## src/rtl/display_scan_n.sv

```systemverilog
// display_scan_n: N-digit multiplexed 7-segment driver for a common-anode board.
// Built-in prescaler, double-buffered frame data, per-digit blink and blank,
// and a one-cycle frame_done strobe when the scan wraps back to digit 0.
// AN and SEGMENT ({p,g,f,e,d,c,b,a}) are active-low and registered.
// Optional feature macro: DISPSCAN_PWM_EN enables PWM brightness from `bright`;
// without it the display is always fully on and `bright` is ignored.
module display_scan_n #(
  parameter int DIGITS    = 4,
  parameter int SCAN_DIV  = 17,
  parameter int BRIGHT_W  = 4,
  parameter int BLINK_DIV = 25
) (
  input  logic                  clk,
  input  logic                  rst,
  input  logic [4*DIGITS-1:0]   hexs,
  input  logic [DIGITS-1:0]     points,
  input  logic [DIGITS-1:0]     LEs,
  input  logic [DIGITS-1:0]     blink,
  input  logic [BRIGHT_W-1:0]   bright,
  input  logic                  load,
  output logic [DIGITS-1:0]     AN,
  output logic [7:0]            SEGMENT,
  output logic                  frame_done
);

  localparam int IW = (DIGITS > 1) ? $clog2(DIGITS) : 1;
  localparam logic [IW-1:0] LAST = IW'(DIGITS - 1);

  logic [SCAN_DIV-1:0]  pre;
  logic [IW-1:0]        idx;
  logic [BLINK_DIV-1:0] blink_cnt;
  logic                 phase;

  logic [4*DIGITS-1:0]  pend_hexs, act_hexs;
  logic [DIGITS-1:0]    pend_points, act_points;
  logic [DIGITS-1:0]    pend_les, act_les;
  logic [DIGITS-1:0]    pend_blink, act_blink;
  logic                 pend_valid;

  logic                 slot_end;
  logic                 wrap;
  logic                 pwm_on;
  logic                 dark;
  logic [3:0]           cur_hex;
  logic                 cur_point;

  assign slot_end = &pre;
  assign wrap     = slot_end && (idx == LAST);

`ifdef DISPSCAN_PWM_EN
  // Top prescaler bits act as the PWM ramp within each digit slot
  assign pwm_on = (pre[SCAN_DIV-1 -: BRIGHT_W] < bright) || (&bright);
`else
  logic unused_bright;
  assign unused_bright = ^bright;
  assign pwm_on        = 1'b1;
`endif

  function automatic logic [6:0] decode(input logic [3:0] h);
    logic [6:0] s;
    s = '1;
    case (h)
      4'h0: s = 7'h40;
      4'h1: s = 7'h79;
      4'h2: s = 7'h24;
      4'h3: s = 7'h30;
      4'h4: s = 7'h19;
      4'h5: s = 7'h12;
      4'h6: s = 7'h02;
      4'h7: s = 7'h78;
      4'h8: s = 7'h00;
      4'h9: s = 7'h10;
      4'hA: s = 7'h08;
      4'hB: s = 7'h03;
      4'hC: s = 7'h46;
      4'hD: s = 7'h21;
      4'hE: s = 7'h06;
      4'hF: s = 7'h0E;
    endcase
    return s;
  endfunction

  // Select the current digit's data from the active buffer and decide darkness
  always_comb begin
    cur_hex   = act_hexs[4*int'(idx) +: 4];
    cur_point = act_points[idx];
    dark      = act_les[idx] | (act_blink[idx] & phase) | ~pwm_on;
  end

  // Prescaler, scan index and blink phase
  always_ff @(posedge clk or negedge rst) begin
    if (!rst) begin
      pre       <= '0;
      idx       <= '0;
      blink_cnt <= '0;
      phase     <= 1'b0;
    end else begin
      pre       <= pre + 1'b1;
      if (slot_end) idx <= (idx == LAST) ? '0 : idx + 1'b1;
      blink_cnt <= blink_cnt + 1'b1;
      if (&blink_cnt) phase <= ~phase;
    end
  end

  // Capture into pending on load; commit pending to active only at frame wrap.
  // A load on the wrap cycle lands in pending after the old pending commits.
  always_ff @(posedge clk or negedge rst) begin
    if (!rst) begin
      pend_hexs   <= '0;
      pend_points <= '0;
      pend_les    <= '0;
      pend_blink  <= '0;
      pend_valid  <= 1'b0;
      act_hexs    <= '0;
      act_points  <= '0;
      act_les     <= '0;
      act_blink   <= '0;
    end else begin
      if (wrap && pend_valid) begin
        act_hexs   <= pend_hexs;
        act_points <= pend_points;
        act_les    <= pend_les;
        act_blink  <= pend_blink;
        pend_valid <= 1'b0;
      end
      if (load) begin
        pend_hexs   <= hexs;
        pend_points <= points;
        pend_les    <= LEs;
        pend_blink  <= blink;
        pend_valid  <= 1'b1;
      end
    end
  end

  // Registered pin drivers and frame strobe
  always_ff @(posedge clk or negedge rst) begin
    if (!rst) begin
      AN         <= '1;
      SEGMENT    <= '1;
      frame_done <= 1'b0;
    end else begin
      frame_done <= wrap;
      if (dark) begin
        AN      <= '1;
        SEGMENT <= '1;
      end else begin
        AN      <= ~(DIGITS'(1) << idx);
        SEGMENT <= {~cur_point, decode(cur_hex)};
      end
    end
  end

endmodule
```

## config.mk

```make
export PLATFORM = ihp-sg13g2
export DESIGN_NAME = display_scan_n
export DESIGN_NICKNAME = d
export VERILOG_FILES = /design/src/rtl/display_scan_n.sv
export SDC_FILE = /design/constraint.sdc
export NUM_CORES = 1
export LEC_CHECK = 0
export ABC_AREA = 1
export BUFFER_PORTS_ARGS = -buffer_cell sg13g2_buf_2
export CAP_MARGIN = 25
export CORE_MARGIN = 17
export CORE_UTILIZATION = 52
export CTS_CLUSTER_DIAMETER = 60
export DETAILED_ROUTE_END_ITERATION = 8
export PLACE_DENSITY = 0.77
export SLEW_MARGIN = 20
export SYNTH_ARGS = -nofsm -noshare
export SYNTH_HDL_FRONTEND = slang
export SYNTH_SLANG_ARGS = --single-unit
```

## constraint.sdc

```tcl
create_clock -name clk -period 1.9 [get_ports clk]
set_input_delay 0.38 -clock clk [delete_from_list [all_inputs] [get_ports clk]]
set_output_delay 0.38 -clock clk [all_outputs]
set_load 0.05 [all_outputs]
```

==> summary.md, run 1 <==
| Metric | Value |
|---|---|
| CTS Hold Bufs | 0 |
| Antenna Nets Post-Route | 0 |
| Initial antenna violation count | 0 |
| Primary FF master, synth | dfrbpq_1 |
| Post-synthesis cell type count | 27 |
| Leading area contributor after synthesis | dfrbpq_1 |
| Syn Inst Count | approximately 470 |
| Sequential area share after synthesis | 0.644 |
| Placed Area | between 9000 and 10000 sq um |
| Violated checks | fanout limit, setup timing |
| Die height | about 160 microns |
| Hold Violations, Final | 0 |
| FP Rows | 33 |
| Worst hold path type | primary input to flop |
| Fmax | 522 MHz |
| Final wirelength | 13.6 mm |
| CTS max path bufs | 3 |
| Final Cell Area | roughly 11000 sq um |
| Worst Path Required | roughly 2.2 ns |
| Yosys warns | 1 |
| Detailed Place HPWL | between 9 and 10 mm |
| Fin crit period | around 1.9 ns |
| Setup_tns | -0.0209 ns |
| I/O Buffers | 43 |
| Nets@finish | approximately 660 |
| Period utilization | 1.01 |
| # Taps | 0 |
| Yosys reg bits | between 100 and 150 |
| Overall Global Routing Usage | 0.0694 |
| Syn_nets | 501 |
| CP endpoint kind | flop |
| Power per cell area | 495 nW/um^2 |
| Initial Utilization | 0.543 |
| Final core utilization | 0.679 |
| Max_cap viols | 0 |
| Share of the synthesized area in the top cell type | 0.644 |
| RSZ-0062 raised after global routing | true |
| Avg Cell Area, Syn | ~19 sq um |
| Wire per inst | between 20 and 25 microns |
| Clock skew | ~0.012 ns |
| Synth Cell Area | just under 9000 sq um |
| Critical path class | flop to flop |
| CP arrival | 2.20 ns |
| Peak VDD IR | approximately 4500 uV |
| Vias | about 3600 |
| Synth top area cells | dfrbpq_1 (64%), o21ai_1 (6.5%), nand2_1 (6.1%) |
| Root buf cell | buf_4 |
| Final setup viols | 2 |
| Placeable Area | about 16000 sq um |
| Total clock sinks | 115 |
| First-pass GRT wire length | 21.3 mm |
| Die Area | 26800 sq um |
| Placement Setup Slack | -0.0578 ns |
| Worst-margin pin slew | about 0.37 ns |
| Largest net degree at the start of global routing | 17 |
| DR DRC count | 0 |
| Vias in the first global route | 3559 |
| Leakage power | just over 0.4 uW |
| Die width | 164 microns |
| Routability cong. | 0.489 |
| Slew headroom | 0.852 |
| Slew Viols, Final | 0 |
| Pre-antenna DRT Iters | 4 |
| Diodes inserted | 0 |
| Max H-tree Level | 5 |
| Max-fanout violation count | 1 |
| CTS tree | done |
| Top-count cell post-synth | dfrbpq_1 |
| Status | finished with violations |
| Layout filler cell count | slightly above 700 |
| Clk slew on worst S/H paths | 0.04 ns |
| IO Count | 48 |
| P&R area growth vs syn | 25.2% |
| Final worst slack | -0.0158 ns |
| Synth cell count leaders | dfrbpq_1 (115), nand2_1 (74), inv_1 (72) |
| GR Overflow Total | 0 |
| CP startpoint kind | flop |
| Flop2flop setup slack | -0.02 ns |
| Skew-Pair Late Insertion Delay | 0.43 ns |
| Vias/cell | 5.57 |
| Max FO, Critical Path | 7 |
| Most used routing layer | Metal2 |
| CTS Buf Count | 49 |
| Drt initial violations | around 210 |
| Share of layout cells above drive strength 1 | 0.245 |
| Metal2 Usage GRT | 0.178 |
| Metal3 Usage GRT | 0.105 |
| GRT Metal4 Usage | 0.00222 |
[stage by stage]
| stage | power (uW) | hold WS [ns] | instances |
|---|---|---|---|
| after floorplan | 3360 | 0.256 | 466 |
| after global placement | 3430 | 0.267 | 557 |
| after detailed placement | 3440 | 0.269 | 557 |
| after CTS | 5430 | 0.108 | 621 |
| after global routing | 5590 | 0.0842 | 638 |
| final | 5420 | 0.119 | 638 |
[where the power goes]
part | switching (uW) | internal, uW
combinational | 76.6 | 41.9
clock | 739 | 1270
sequential | 7.76 | 3280
[area by class of cell]
class | instances | area (sq um) | share of cell area
Multi-Input combinational cell | 266 | 2640 | 0.242
Clock inverter | 13 | 70.8 | 0.00647
Timing Repair Buffer | 123 | 1330 | 0.122
Clock buffer | 49 | 856 | 0.0783
Sequential cell | 115 | 5640 | 0.516
Inverter | 72 | 394 | 0.0360
[path summary, 6_finish.rpt]
| path | startpoint | end | cells past startpoint |
|---|---|---|---|
| min in group asynchronous | rst | pre[0] | 1 |
| hold reg to reg | pre[6] | pre[6] | 1 |
| max in group asynchronous | rst | pend_hexs[7] | 3 |
| setup reg to reg | pre[0] | act_points[1] | 22 |
| hold / removal | LEs[1] | pend_les[1] | 3 |
| setup / recovery | pre[0] | act_points[1] | 22 |
[per-layer routing]
| layer | vias up | wire length (microns) |
|---|---|---|
| Metal4 | 0 | 435 |
| Metal2 | 1555 | 7600 |
| Metal5 | - | 0 |
| Metal3 | 88 | 5550 |
| Metal1 | 1911 | - |
[cells by family after synthesis]
kind of cell           share of synthesized area
multiplexers                             0.00208
AO/OA/AOI/OAI                             0.0942
AND/OR/NAND/NOR                            0.140
flip-flops                                 0.644
XOR/XNOR                                  0.0581
buffers and inverters                     0.0610
[sequential cells by signal, summed over array words and instances (netlist names)]
signal,flops
pend_hexs,16
pend_points,4
blink_cnt,25
act_les,4
phase,1
AN,4
frame_done,1
pend_valid,1
pre,17
pend_blink,4
SEGMENT,8
act_hexs,16
act_points,4
pend_les,4
act_blink,4
idx,2
[cell usage in the layout, fill, tap and decap left out, drive strengths merged]
master / instances
a21o: 4
inv: 85
and3: 4
xnor2: 20
nand3: 5
a22oi: 8
mux2: 1
nand4: 2
nand2: 81
and2: 2
nor2: 22
buf: 172
nand2b: 1
a21oi: 11
xor2: 15
nor2b: 14
a221oi: 1
o21ai: 63
nor3: 12
dfrbpq: 115
[what timing repair did]
item	4_1_cts	5_1_grt
pin swaps	2	20
setup buffers	2	17
setup endpoints to repair	32	36
resized for setup	3	44
endpoints found under the hold margin	0	0
[worst max-delay path, cell delays in order (launching register included)]
cell and delay (ns):
dfrbpq_2 0.19, nand2_2 0.06, nor2b_2 0.06, nand2_2 0.07, nor2b_2 0.07, nand2_2 0.07
nor2b_2 0.07, nand2_2 0.07, nor2b_2 0.08, nand2_2 0.06, nor2b_2 0.07, nand2_2 0.07
nor2b_2 0.07, nand2_2 0.06, nor2b_2 0.06, nand2_2 0.06, nor2b_2 0.07, inv_2 0.04
nor2_2 0.08, nand2_2 0.10, buf_8 0.13, buf_16 0.09, o21ai_1 0.10
Note: power is estimated with default switching activity, not from simulation.
==> run 2: changes to the inputs <==
BUFFER_PORTS_ARGS = -buffer_cell sg13g2_buf_4   (was -buffer_cell sg13g2_buf_2)
==> run 2 against run 1 <==
Compared with the run above:
- the flow still finishes with violations (fanout limit, setup timing)
- sequential power about the same
- first-iteration DRC count decreased by 29%
- power increased by 0.40%
- die area unchanged
- register-to-register slack is essentially flat
- clock power barely moved
- sequential share of layout area is 0.73 points lower
- critical endpoint is now blink_cnt[21]
- largest power group unchanged
==> summary.md, run 2 (synthesized netlist as in run 1, its figures left out) <==
| Metric | Value |
|---|---|
| Status | finished with violations (unchanged) |
| Violated checks | fanout limit, setup timing (unchanged) |
| Total clock sinks | 115 (unchanged) |
| FP Rows | 33 (unchanged) |
| Leading registers by flop count | blink_cnt: 25 flops, pre: 17 flops (unchanged) |
| Hold Path Origin | hexs[6] (was LEs[1]) |
| Number of flip-flops under the largest register name | 25 (unchanged) |
| Critical path class | flop to flop (unchanged) |
| Vias in the first global route | 3708 (was 3559) |
| CTS tree | done (unchanged) |
| Slew Viols, Final | 0 (unchanged) |
| CP arrival | 2.21 ns (was 2.20 ns) |
| Hold EP | pend_hexs[6] (was pend_les[1]) |
| Total power | 5440 uW (was 5420 uW) |
| Diodes inserted | 0 (unchanged) |
| Routability cong. | 0.490 (was 0.489) |
| Top reg by flops | blink_cnt (unchanged) |
| Leakage power | 0.400 uW (was 0.406 uW) |
| CP startpoint kind | flop (unchanged) |
| Wire per inst | 21.9 microns (was 21.3 microns) |
| Die Area | 26800 sq um (unchanged) |
| Final wirelength | 14.0 mm (was 13.6 mm) |
| Overall Global Routing Usage | 0.0726 (was 0.0694) |
| Area of the multi-input gates | 2630 sq um (was 2640 sq um) |
| Share of layout cells above drive strength 1 | 0.235 (was 0.245) |
| Initial antenna violation count | 0 (unchanged) |
| Fin crit period | 1.92 ns (about the same) |
| Period utilization | 1.01 (about the same) |
| # Taps | 0 (unchanged) |
| Drt initial violations | 153 (was 214) |
| Worst hold path type | primary input to flop (unchanged) |
| RSZ-0062 raised after global routing | true (unchanged) |
| Final worst slack | -0.0221 ns (was -0.0158 ns) |
| CTS max path bufs | 3 (unchanged) |
| DR DRC count | 0 (unchanged) |
| Max H-tree Level | 5 (unchanged) |
| Hold Violations, Final | 0 (unchanged) |
| IO Count | 48 (unchanged) |
| Final core utilization | 0.689 (was 0.679) |
| Setup_tns | -0.0357 ns (was -0.0209 ns) |
| CP endpoint kind | flop (unchanged) |
| Worst-margin pin slew | 0.381 ns (was 0.371 ns) |
| P&R area growth vs syn | 27.0% (was 25.2%) |
| Vias | 3565 (was 3554) |
| Most frequent cells in the layout | dfrbpq_1 (109), inv_1 (84), buf_4 (77), buf_1 (65) (was dfrbpq_1 (109), inv_1 (84), o21ai_1 (63), buf_1 (63), nand2_1 (57)) |
| Clock skew | 0.0109 ns (was 0.0118 ns) |
| Clk slew on worst S/H paths | 0.04 ns (about the same) |
| Worst Path Required | 2.19 ns (was 2.18 ns) |
| Nets@finish | 663 (was 662) |
| Commonest non-fill, non-tap cell in the layout | dfrbpq_1 (unchanged) |
| Worst R2R Start | blink_cnt[1] (was pre[0]) |
| Storage cell area | 5640 sq um (unchanged) |
| Fmax | 520 MHz (was 522 MHz) |
| Slew headroom | 0.848 (was 0.852) |
| Vias/cell | 5.58 (was 5.57) |
| I/O Buffers | 43 (unchanged) |
| First-pass GRT wire length | 22.4 mm (was 21.3 mm) |
| Detailed Place HPWL | 9.64 mm (was 9.45 mm) |
| Initial Utilization | 0.543 (unchanged) |
| Skew-Pair Late Insertion Delay | 0.42 ns (was 0.43 ns) |
| Hold depth | 3 (unchanged) |
| GR Overflow Total | 0 (unchanged) |
| Pre-antenna DRT Iters | 5 (was 4) |
| Peak VDD IR | 8650 uV (was 4510 uV) |
| CTS Buf Count | 49 (unchanged) |
| Die width | 164 microns (unchanged) |
| Max_cap viols | 0 (unchanged) |
| Largest net degree at the start of global routing | 17 (unchanged) |
| Root buf cell | buf_4 (unchanged) |
| Fin Hold WS | 0.116 ns (was 0.119 ns) |
| Die height | 164 microns (unchanged) |
| Final setup viols | 2 (unchanged) |
| Antenna Nets Post-Route | 0 (unchanged) |
| Worst reg2reg path endpoint | blink_cnt[21] (was act_points[1]) |
| Max FO, Critical Path | 3 (was 7) |
| Flop2flop setup slack | -0.02 ns (about the same) |
| Layout filler cell count | 695 (was 707) |
| Power per cell area | 490 nW/um^2 (was 495 nW/um^2) |
| Placeable Area | 16100 sq um (unchanged) |
| FF-to-FF path depth | 12 (was 22) |
| Max-fanout violation count | 1 (unchanged) |
[run 2: changes by cell type in the layout (fill, tap and decap cells not counted), sizes merged]
cell	before	now
buf	172	173
[run 2: critical path, cell delays in order, from the launching register on]
cell and delay [ns]:
dfrbpq_2 0.20, nand2_2 0.06, nor3_2 0.11, nand4_1 0.16, nor3_2 0.13, nand4_1 0.18, nor3_2 0.13, nand3_1 0.13
nor3_2 0.13, nand3_1 0.20, nor2_2 0.13, buf_2 0.11, xor2_1 0.10
[run 2: where the power goes]
part | internal, uW | total, uW | switching (uW)
clock | 1270 | 2010 | 747
sequential | 3280 | 3290 | 7.97
combinational | 54.5 | 133 | 78.4
[run 2: per-stage QoR]
step	cell area, sq um	instances	setup slack, ns
floorplan	8740	466	0.00193
global placement	9700	556	0.0141
detailed placement	9700	556	-0.0856
CTS	10700	621	0.00838
global route	11100	639	-0.208
finish	11100	639	-0.0221
[run 2: worst max path at each step]
stage / slack, ns / cells past startpoint / start / endpoint
2_1_floorplan: 0.002 / 22 / pre[0] / act_hexs[10]
3_3_place_gp: 0.01 / 22 / pre[1] / act_blink[3]
3_5_place_dp: -0.09 / 23 / pre[1] / act_blink[1]
4_1_cts: 0.008 / 12 / blink_cnt[1] / phase
5_1_grt: -0.21 / 13 / blink_cnt[0] / blink_cnt[22]
6_report: -0.02 / 12 / blink_cnt[1] / blink_cnt[21]
[run 2: area by class of cell]
type                            instances  area share
Clock buffer                           49      0.0771
Multi-Input combinational cell        266       0.237
Sequential cell                       115       0.508
Inverter                               72      0.0355
Timing Repair Buffer                  124       0.136
Clock inverter                         13     0.00637
[run 2: repair_timing]
action	4_1_cts	5_1_grt
pin swaps	1	16
gates resized for setup	6	39
setup endpoints to repair	25	36
setup buffers	3	19
hold buffers	0	0
[run 2: layer usage]
| metal | up-vias | GRT usage | routed length [microns] |
|---|---|---|---|
| Metal4 | 0 | 0.00154 | 372 |
| Metal5 | - | 0 | 0 |
| Metal1 | 1912 | - | - |
| Metal2 | 1571 | 0.194 | 8070 |
| Metal3 | 82 | 0.105 | 5580 |
==> run 3: changes to the inputs <==
CELL_PAD_IN_SITES_DETAIL_PLACEMENT = 0   (was default)
CELL_PAD_IN_SITES_GLOBAL_PLACEMENT = 1   (was default)
CORE_UTILIZATION = 43   (was 52)
PLACE_DENSITY = default   (was 0.77)
PLACE_DENSITY_LB_ADDON = 0.1   (was default)
SLEW_MARGIN = default   (was 20)
==> run 3 against run 2 <==
Compared with the run above:
- the run still ends with fanout limit, setup timing unresolved
- sequential share of layout area is 3.7 points lower
- sequential power barely moved
- clock skew shrank 0.0060 ns
- setup slack lost 0.072 ns
- hold slack improved by 0.066 ns
- first-iteration DRC count shrank 16%
- design area grew 7.7%
- register-to-register slack lost 0.07 ns
- clock-buffer cell count unchanged
- sequential cell count stayed put
- core utilization decreased by 8.7 points
- maximum frequency down 3.6%
- critical path type unchanged
==> summary.md, run 3 (synthesized netlist as in run 1, its figures left out) <==
| Metric | Value |
|---|---|
| Status | finished with violations (unchanged) |
| Violated checks | fanout limit, setup timing (unchanged) |
| Final worst slack | -0.0937 ns (was -0.0221 ns) |
| FP Rows | 37 (was 33) |
| Number of flip-flops under the largest register name | 25 (unchanged) |
| Clk slew on worst S/H paths | 0.02 ns (was 0.04 ns) |
| Fin crit period | 1.99 ns (was 1.92 ns) |
| Leading registers by flop count | blink_cnt: 25 flops, pre: 17 flops (unchanged) |
| Max_cap viols | 0 (unchanged) |
| Most frequent cells in the layout | dfrbpq_1 (110), buf_1 (86), inv_1 (84), o21ai_1 (63), nand2_1 (60) (was dfrbpq_1 (109), inv_1 (84), buf_4 (77), buf_1 (65)) |
| Die height | 177 microns (was 164 microns) |
| CP arrival | 2.23 ns (was 2.21 ns) |
| Peak VDD IR | 17200 uV (was 8650 uV) |
| Flop2flop setup slack | -0.09 ns (was -0.02 ns) |
| Detailed Place HPWL | 9.32 mm (was 9.64 mm) |
| Final setup viols | 5 (was 2) |
| Max-fanout violation count | 1 (unchanged) |
| Wire per inst | 20.4 microns (was 21.9 microns) |
| Commonest non-fill, non-tap cell in the layout | dfrbpq_1 (unchanged) |
| Vias | 3469 (was 3565) |
| Setup_tns | -0.224 ns (was -0.0357 ns) |
| CTS max path bufs | 3 (unchanged) |
| RSZ-0062 raised after global routing | true (unchanged) |
| Top reg by flops | blink_cnt (unchanged) |
| Power per cell area | 574 nW/um^2 (was 490 nW/um^2) |
| Final core utilization | 0.602 (was 0.689) |
| Largest net degree at the start of global routing | 17 (unchanged) |
| Overall Global Routing Usage | 0.0602 (was 0.0726) |
| Slew Viols, Final | 0 (unchanged) |
| WL Metal3 | 6.10 mm (was 5.58 mm) |
| First-pass GRT wire length | 21.9 mm (was 22.4 mm) |
| CTS tree | done (unchanged) |
| Root buf cell | buf_8 (was buf_4) |
| DR DRC count | 0 (unchanged) |
| CP endpoint kind | flop (unchanged) |
| Initial Utilization | 0.440 (was 0.543) |
| Leakage power | 0.587 uW (was 0.400 uW) |
| Worst-margin pin slew | 0.401 ns (was 0.381 ns) |
| Final wirelength | 13.5 mm (was 14.0 mm) |
| Critical path class | flop to flop (unchanged) |
| P&R area growth vs syn | 36.8% (was 27.0%) |
| Placement Setup Slack | -0.0534 ns (was -0.0856 ns) |
| Vias in the first global route | 3724 (was 3708) |
| Share of layout cells above drive strength 1 | 0.233 (was 0.235) |
| Worst hold path type | primary input to flop (unchanged) |
| Vias/cell | 5.24 (was 5.58) |
| GR Overflow Total | 0 (unchanged) |
| Drt initial violations | 128 (was 153) |
| Placeable Area | 19900 sq um (was 16100 sq um) |
| # Taps | 0 (unchanged) |
| Wire length on Metal4 | 90 microns (was 372 microns) |
| Pre-antenna DRT Iters | 4 (was 5) |
| Skew-Pair Late Insertion Delay | 0.36 ns (was 0.42 ns) |
| Clock skew | 0.00495 ns (was 0.0109 ns) |
| Max FO, Critical Path | 3 (unchanged) |
| Worst Path Required | 2.13 ns (was 2.19 ns) |
| DRT Metal2 WL | 7.33 mm (was 8.07 mm) |
| IO Count | 48 (unchanged) |
| Antenna Nets Post-Route | 0 (unchanged) |
| Initial antenna violation count | 0 (unchanged) |
| Diodes inserted | 0 (unchanged) |
| I/O Buffers | 43 (unchanged) |
| Slew headroom | 0.840 (was 0.848) |
| Max H-tree Level | 5 (unchanged) |
| Nets@finish | 686 (was 663) |
| CTS Hold Bufs | 0 (unchanged) |
| Routability cong. | 0.473 (was 0.490) |
| Period utilization | 1.05 (was 1.01) |
| Hold Violations, Final | 0 (unchanged) |
| Die Area | 31200 sq um (was 26800 sq um) |
| CTS Buf Count | 49 (unchanged) |
| Die width | 177 microns (was 164 microns) |
| CP startpoint kind | flop (unchanged) |
| Fmax | 502 MHz (was 520 MHz) |
| Total clock sinks | 115 (unchanged) |
-- run 3: per-stage QoR --
stage	power (uW)	instance area (sq um)	hold slack [ns]	instances
after global placement	3450	9710	0.267	556
after detailed placement	3450	9710	0.270	556
after floorplan	3360	8740	0.256	466
final	6870	12000	0.182	662
after CTS	6910	11400	0.165	627
after global routing	7080	12000	0.155	662
-- run 3: where the power goes --
part	switching, uW	internal (uW)	total [uW]
Clock	930	2510	3440
Sequential	6.95	3290	3300
Combinational	76.2	53.9	130
Total	1010	5850	6870
-- run 3: metal layers --
layer | global-route usage | vias up | share of wire
Metal1 | - | 1960 | -
Metal2 | 0.145 | 1491 | 0.54
Metal3 | 0.100 | 18 | 0.45
Metal4 | 0 | 0 | 0.0067
Metal5 | 0 | - | 0
-- run 3: final timing paths --
check,to,startpoint,depth (start not counted)
setup / recovery,blink_cnt[14],blink_cnt[1],20
setup reg to reg,blink_cnt[14],blink_cnt[1],20
hold / removal,pend_hexs[13],hexs[13],3
hold reg to reg,blink_cnt[20],blink_cnt[20],1
max in group asynchronous,blink_cnt[0],rst,3
min in group asynchronous,act_hexs[12],rst,1
-- run 3: cell type report --
class                      instances  area [sq um]
fill                            1038          7910
sequential                       115          5640
multi-input combinational        266          2640
timing repair buffer             147          1710
clock buffer                      49          1500
inverter                          72           394
clock inverter                    13          70.8
-- run 3: timing repair --
item,CTS,global route
setup buffers,9,62
pin swaps,1,21
gates resized for setup,4,45
setup endpoints to repair,24,40
hold endpoints to repair,0,0
-- run 3: worst max-delay path, cell delays in order (launching register included) --
cell and delay (ns):
dfrbpq_2 0.19, nand2_2 0.06, nor3_2 0.12, nand4_1 0.11
buf_2 0.11, nor3_2 0.11, nand4_1 0.12, buf_2 0.11
nor3_2 0.11, buf_1 0.09, buf_1 0.06, buf_1 0.06
buf_1 0.06, buf_1 0.06, buf_1 0.06, buf_1 0.07
buf_1 0.06, buf_1 0.07, buf_1 0.07, buf_1 0.07
xnor2_1 0.08
